<file path="src/rtl/dsp_demod_pkg.sv">
// Shared widths and FSM state type for the FSK discriminator demodulator.
// Accumulator default = discriminator width + 16 guard bits, for up to 65535 outputs per symbol.
package dsp_demod_pkg;

  localparam int DATA_W_DEF = 16;
  localparam int DISC_W_DEF = 2*DATA_W_DEF + 1;
  localparam int ACC_W_DEF  = DISC_W_DEF + 16;

  typedef enum logic {ST_IDLE, ST_RUN} state_t;

endpackage

</file>
<file path="src/rtl/cplx_disc.sv">
// Differential phase discriminator d = im*re_prev - re*im_prev; 3-cycle pipeline, no backpressure.
// flush drops in-flight values and forgets the previous sample, so the next sample only primes it.
module cplx_disc
  import dsp_demod_pkg::*;
#(
  parameter int DATA_W = DATA_W_DEF
) (
  input  logic                       aclk,
  input  logic                       aresetn,
  input  logic                       in_vld,
  input  logic signed [DATA_W-1:0]   in_re,
  input  logic signed [DATA_W-1:0]   in_im,
  input  logic                       flush,
  output logic                       d_vld,
  output logic signed [2*DATA_W:0]   d
);

  logic                        has_prev;
  logic signed [DATA_W-1:0]    last_re, last_im;
  logic signed [DATA_W-1:0]    cur_re, cur_im, prv_re, prv_im;
  logic                        s1_vld, s2_vld;
  logic signed [2*DATA_W-1:0]  p_a, p_b;

  always_ff @(posedge aclk or negedge aresetn) begin
    if (!aresetn) begin
      has_prev <= 1'b0;
      last_re  <= '0;
      last_im  <= '0;
      cur_re   <= '0;
      cur_im   <= '0;
      prv_re   <= '0;
      prv_im   <= '0;
      s1_vld   <= 1'b0;
      s2_vld   <= 1'b0;
      p_a      <= '0;
      p_b      <= '0;
      d_vld    <= 1'b0;
      d        <= '0;
    end else if (flush) begin
      has_prev <= 1'b0;
      s1_vld   <= 1'b0;
      s2_vld   <= 1'b0;
      d_vld    <= 1'b0;
    end else begin
      // gap cycles leave last_* untouched, so the next d spans the gap
      s1_vld <= in_vld && has_prev;
      if (in_vld) begin
        cur_re   <= in_re;
        cur_im   <= in_im;
        prv_re   <= last_re;
        prv_im   <= last_im;
        last_re  <= in_re;
        last_im  <= in_im;
        has_prev <= 1'b1;
      end
      s2_vld <= s1_vld;
      if (s1_vld) begin
        p_a <= cur_im * prv_re;
        p_b <= cur_re * prv_im;
      end
      d_vld <= s2_vld;
      if (s2_vld)
        d <= {p_a[2*DATA_W-1], p_a} - {p_b[2*DATA_W-1], p_b};
    end
  end

endmodule

</file>
<file path="src/rtl/fsk_disc_demod.sv">
// FSK demodulator: integrates the discriminator over a symbol, one bit 4 edges after its last sample.
// Output is a one-deep AXI-S register; a decision arriving while stalled is dropped and flagged.
module fsk_disc_demod
  import dsp_demod_pkg::*;
#(
  parameter int DATA_W      = DATA_W_DEF,
  parameter int ACC_W       = ACC_W_DEF,
  parameter int IDLE_GAP    = 8,
  parameter bit HIGH_IS_ONE = 1'b0
) (
  input  logic                     aclk,
  input  logic                     aresetn,
  input  logic                     s_axis_data_tvalid,
  input  logic [2*DATA_W-1:0]      s_axis_data_tdata,
  input  logic [15:0]              cfg_symbol_len,
  input  logic signed [ACC_W-1:0]  cfg_threshold,
  output logic                     m_axis_bit_tvalid,
  input  logic                     m_axis_bit_tready,
  output logic [7:0]               m_axis_bit_tdata,
  output logic                     bit_overflow,
  output logic                     burst_end
);

  localparam int DISC_W = 2*DATA_W + 1;
  localparam int GAP_W  = $clog2(IDLE_GAP + 1);

  state_t                    state;
  logic [GAP_W-1:0]          gap_cnt;
  logic [15:0]               len_q, sym_cnt;
  logic signed [ACC_W-1:0]   thr_q, acc, acc_done, acc_sum;
  logic                      dec_vld, out_bit;
  logic                      d_vld, gap_end, acc_en, sym_done, dec_bit;
  logic signed [DISC_W-1:0]  d;
  logic signed [DATA_W-1:0]  s_re, s_im;

  assign s_re = s_axis_data_tdata[DATA_W-1:0];
  assign s_im = s_axis_data_tdata[2*DATA_W-1:DATA_W];

  cplx_disc #(.DATA_W(DATA_W)) u_disc (
    .aclk    (aclk),
    .aresetn (aresetn),
    .in_vld  (s_axis_data_tvalid),
    .in_re   (s_re),
    .in_im   (s_im),
    .flush   (gap_end),
    .d_vld   (d_vld),
    .d       (d)
  );

  assign gap_end  = (state == ST_RUN) && !s_axis_data_tvalid && (gap_cnt == GAP_W'(IDLE_GAP - 1));
  assign acc_en   = d_vld && (state == ST_RUN) && !gap_end;
  assign sym_done = (sym_cnt == len_q - 16'd1);
  assign acc_sum  = acc + {{(ACC_W-DISC_W){d[DISC_W-1]}}, d};
  assign dec_bit  = HIGH_IS_ONE ? (acc_done > thr_q) : (acc_done <= thr_q);

  always_ff @(posedge aclk or negedge aresetn) begin
    if (!aresetn) begin
      state     <= ST_IDLE;
      gap_cnt   <= '0;
      len_q     <= '0;
      thr_q     <= '0;
      sym_cnt   <= '0;
      acc       <= '0;
      acc_done  <= '0;
      dec_vld   <= 1'b0;
      burst_end <= 1'b0;
    end else begin
      burst_end <= 1'b0;
      dec_vld   <= 1'b0;
      case (state)
        ST_IDLE: begin
          if (s_axis_data_tvalid) begin
            state   <= ST_RUN;
            len_q   <= cfg_symbol_len;
            thr_q   <= cfg_threshold;
            gap_cnt <= '0;
            acc     <= '0;
            sym_cnt <= '0;
          end
        end
        ST_RUN: begin
          if (s_axis_data_tvalid) begin
            gap_cnt <= '0;
          end else if (gap_end) begin
            state     <= ST_IDLE;
            burst_end <= 1'b1;
            gap_cnt   <= '0;
            acc       <= '0;
            sym_cnt   <= '0;
          end else begin
            gap_cnt <= gap_cnt + 1'b1;
          end
          if (acc_en) begin
            if (sym_done) begin
              acc_done <= acc_sum;
              dec_vld  <= 1'b1;
              acc      <= '0;
              sym_cnt  <= '0;
            end else begin
              acc     <= acc_sum;
              sym_cnt <= sym_cnt + 16'd1;
            end
          end
        end
        default: state <= ST_IDLE;
      endcase
    end
  end

  // a decision meeting a handshake in the same cycle replaces the accepted bit
  always_ff @(posedge aclk or negedge aresetn) begin
    if (!aresetn) begin
      m_axis_bit_tvalid <= 1'b0;
      out_bit           <= 1'b0;
      bit_overflow      <= 1'b0;
    end else if (dec_vld) begin
      if (!m_axis_bit_tvalid || m_axis_bit_tready) begin
        m_axis_bit_tvalid <= 1'b1;
        out_bit           <= dec_bit;
      end else begin
        bit_overflow <= 1'b1;
      end
    end else if (m_axis_bit_tvalid && m_axis_bit_tready) begin
      m_axis_bit_tvalid <= 1'b0;
    end
  end

  assign m_axis_bit_tdata = {7'd0, out_bit};

endmodule

</file>
<file path="config.mk">
export PLATFORM = asap7
export DESIGN_NAME = fsk_disc_demod
export DESIGN_NICKNAME = d
export VERILOG_FILES = /design/src/rtl/dsp_demod_pkg.sv /design/src/rtl/cplx_disc.sv /design/src/rtl/fsk_disc_demod.sv
export SDC_FILE = /design/constraint.sdc
export NUM_CORES = 2
export LEC_CHECK = 0
export BUFFER_PORTS_ARGS = -buffer_cell BUFx4_ASAP7_75t_R
export CORE_ASPECT_RATIO = 0.75
export CORE_MARGIN = 1
export CORE_UTILIZATION = 55
export CORNER = TC
export DETAILED_ROUTE_END_ITERATION = 7
export PLACE_DENSITY = 0.81
export SETUP_SLACK_MARGIN = 50.0
export SYNTH_ARGS = -nofsm -noshare
export SYNTH_HDL_FRONTEND = slang
export SYNTH_SLANG_ARGS = --single-unit
</file>
<file path="constraint.sdc">
# times in ps, capacitances in fF
create_clock -name aclk -period 2250 [get_ports aclk]
set_clock_uncertainty 10 [all_clocks]
set_input_delay 112.5 -clock aclk [delete_from_list [all_inputs] [get_ports aclk]]
set_output_delay 112.5 -clock aclk [all_outputs]
set_load 5 [all_outputs]
</file>
==> run metrics <==
gr busiest metal=M2; hold crit path type=primary input to async pin; Post-Layout Cell Count=roughly 5,300; total global routing track utilization=a little under an eighth; library cells used by synthesis=54; Cell Chain, Critical Path=NOR2x1, FAx1, INVx1, XNOR2x2, AND3x1, FAx1, OR3x1, INVx1, FAx1, OR2x2, OR3x1, AO211x2, AND2x2, AO32x1, AO21x1, AOI21x1, OA31x2, OA21x2, AOI221x1, XOR2x2, AO21x1; critical path fanouts, max=22; PortBufs=about 100; net count of the finished layout=approximately 5,600; root cell of the clock tree=BUFx8; Final period util=between 50 and 60%; library cell appearing most often on the critical path=FAx1; Fmax=roughly 790 MHz; vias in the first global route=around 36,000; Util after Layout=between 50% and 60%; number of antenna-violating nets in the routed design=0; setup repair after global routing missed its margin=false; failing checks=max-slew violations; Site Rows=around 100; overall die area=around 1200 sq um; post-DP HPWL=8.977 mm; fraction of final layout cells sized beyond drive strength 1=27.46%; share of the synthesized area in compound gates (AO/OA/AOI/OAI)=13.72%; total core area=about 1100 sq um; aggregate routed wire length=roughly 11 mm; Post-CTS Repair Setup Buffers=0; crit-path leading delay family=adder cells; clk sink count=354; Congestion Overflow GR=0; floorplan die width=between 30 and 40 microns; warnings from Yosys=1; result of the run=complete, but fails checks; count of max-cap constraint violations=0; amount of wire on M3 after detailed routing=around 5.5 mm; M4 layer wire length in the routed design=1.632 mm; final hold slack=approximately 1.9 ps; latest clock arrival within the worst-skew pair=~100 ps; drt pass-1 iters=5; M3 track demand over resource=22.47%; launching element type of the critical path=flip-flop; Num CTS Buffers=20; sum of negative setup slack=0 ps; delay contributed by the slowest stage of the critical path=between 150 and 200 ps; initial cell density of the core=a little under three fifths; global-route track usage on M4=3.116%; Worst Tran Pin Value=between 300 and 400 ps; Detailed Route Iter0 Violations=roughly 1,200; critical path capture point type=flip-flop; number of endpoints with negative hold slack in the final report=0; Via-to-Cell Ratio=slightly above 7; final antenna diode count=0; largest net degree at the start of global routing=125; Reg clk slew, reported paths=roughly 19 ps; global-route wire length before repair=about 18 mm; Setup Viol. Count Final=0; Slew Limit Fails=39; total DRC errors in the routed layout=0; number of instances resized during post-cts repair=0; Cells after Synth=around 4,800; per-cell routed wire length=around 2.1 microns; Slew HR=-5.257%; slowest cell on the critical path=FAx1; Crit path arrival time=1335 ps; vias post-DR=38,737; post-layout minimum cycle time=about 1300 ps; M2 Routed Length=between 4 and 5 mm; netlist area before placement=a little under 600 sq um; Bufs and invs on worst path=2; count of pins on the block boundary=~110; post-synthesis share of cell area spent on xor and xnor gates=13.05%; worst setup path category=flip-flop to flip-flop; main combinational cell family by area after synthesis=simple AND/OR/NAND/NOR gates; count of state elements after synthesis=roughly 350; sequential share of the synthesized area=approximately 23%; TritonCTS clock tree=done; GR Layer Usage M2=29.10%; synthesized-area fraction occupied by adder cells=around 20%; Die Ht=~30 microns; Routability Congestion=around 0.60; H-tree lvl count=1; hold buffer count at CTS=0; number of cells in the design after placement=around 5,300; area growth from synthesis to final layout=4.461%; Synth Area per Inst=0.1239 sq um; maximum root-to-sink buffer count=3; simple logic cell fraction of the synthesized area=a little over 20%; Data required, critical path=about 2300 ps
metrics by stage:
| stage | setup WS [ps] | cell area, sq um |
|---|---|---|
| after floorplan | 1265 | 608.2 |
| after global placement | 1021 | 610.0 |
| after detailed placement | 993.9 | 610.0 |
| after CTS | 986.7 | 619.0 |
| after global routing | 932.7 | 619.0 |
| final | 981.7 | 619.0 |
cells in the mapped netlist, drive strengths merged:
cell       instances  area share (%)
OR2              119             1.8
INV              956             7.1
AOI22              5            0.12
NAND3              4            0.11
OA22              11            0.27
AND5               6            0.15
OA211             30            0.59
XNOR2            279             7.6
AO32               9            0.18
NOR2             644             9.5
AND3              83             1.2
OA31               5            0.18
AND4              36            0.62
AO221             12            0.30
AND2             193             2.9
BUF              261             3.4
OAI21             61             1.2
OA221              1           0.039
OR3               76             1.1
TIEHI              1          0.0074
MAJ              146             3.2
AOI221             5            0.17
TIELO              1          0.0074
AO22              19            0.42
AO31               3            0.12
XOR2             203             5.5
OA222              3           0.089
OA21             193             3.3
AO21             265             3.9
OR4               28            0.48
DFFASRHQN        354              23
AO211              6            0.24
FA               473              16
OAI22             38            0.94
NOR3               4            0.11
NAND2            166             2.5
AOI21             69             1.4
OR5                8            0.16
AOI211             8            0.24
cells in the final DEF (no fill, tap or decap), types with 36 or more instances in the layout:
cell | netlist | routed
INVx1 | 955 | 953
NOR2x1 | 643 | 643
FAx1 | 473 | 473
DFFASRHQNx1 | 354 | 354
TIEHIx1 | 1 | 354
XNOR2x2 | 278 | 278
AO21x1 | 253 | 253
XOR2x2 | 203 | 203
OA21x2 | 193 | 193
AND2x2 | 192 | 192
NAND2x1 | 165 | 165
MAJx2 | 146 | 146
OR2x2 | 118 | 118
BUFx4 | 0 | 103
AND3x1 | 83 | 83
OR3x1 | 76 | 76
AOI21x1 | 69 | 69
OAI21x1 | 61 | 61
OAI22x1 | 38 | 38
BUFx3 | 10 | 36
flip-flops by register name, indices dropped and copies added (netlist names), 4 cells and up:
register and count:
u_disc.prv_im 16, u_disc.d 33, u_disc.p_b 32, sym_cnt 16, acc_done 49, u_disc.last_re 16
acc 49, u_disc.p_a 32, u_disc.last_im 16, u_disc.prv_re 16, len_q 16, gap_cnt 4
thr_q 49
layer usage:
metal  share of wire [%]  vias up
M7                     0        -
M6                     0        0
M5                   1.3        0
M4                    14      132
M3                    49     2789
M2                    36    22024
M1                     -    13792
cell families (layout without fill, tap and decap cells):
logic type / count (synthesis) / count (layout)
AOI/OAI and AO/OA: 743 / 743
xor gates and xnor gates: 482 / 482
adders and majority gates: 619 / 619
buffers and inverters: 1217 / 1135
DFF: 354 / 354
other: 2 / 361
and+or+nand+nor: 1367 / 1367
path summary, 6_finish.rpt:
check                                    end  slack, ps         startpoint  cells past startpoint
hold reg to reg                 bit_overflow         47       bit_overflow                      1
hold / removal                     thr_q[26]          2            aresetn                      1
max in group asynchronous  u_disc.last_im[7]       1987            aresetn                      2
setup reg to reg              u_disc.p_a[29]        982   u_disc.prv_re[2]                     21
min in group aclk          m_axis_bit_tvalid         21  m_axis_bit_tready                      2
setup / recovery              u_disc.p_a[29]        982   u_disc.prv_re[2]                     21
worst register-to-register path, stage delays in order (launching register included):
cell and delay (ps):
DFFASRHQNx1 160, NOR2x1 45, FAx1 110, INVx1 63, XNOR2x2 50, AND3x1 27, FAx1 157, OR3x1 65
INVx1 19, FAx1 167, OR2x2 57, OR3x1 32, AO211x2 28, AND2x2 22, AO32x1 35, AO21x1 36
AOI21x1 25, OA31x2 37, OA21x2 27, AOI221x1 21, XOR2x2 38, AO21x1 18
cell type report:
cell class	instances	area, sq um
inverter	956	41.87
multi-input combinational	3211	396.3
fill	5276	444.0
sequential	354	134.2
timing repair buffer	143	14.30
tie	361	15.79
clock buffer	22	6.328
tap	261	7.611
clock inverter	14	2.624
Power is left out: the tool's default activity adds up to more than one toggle a clock period on the data nets, which glitch-free logic cannot reach.
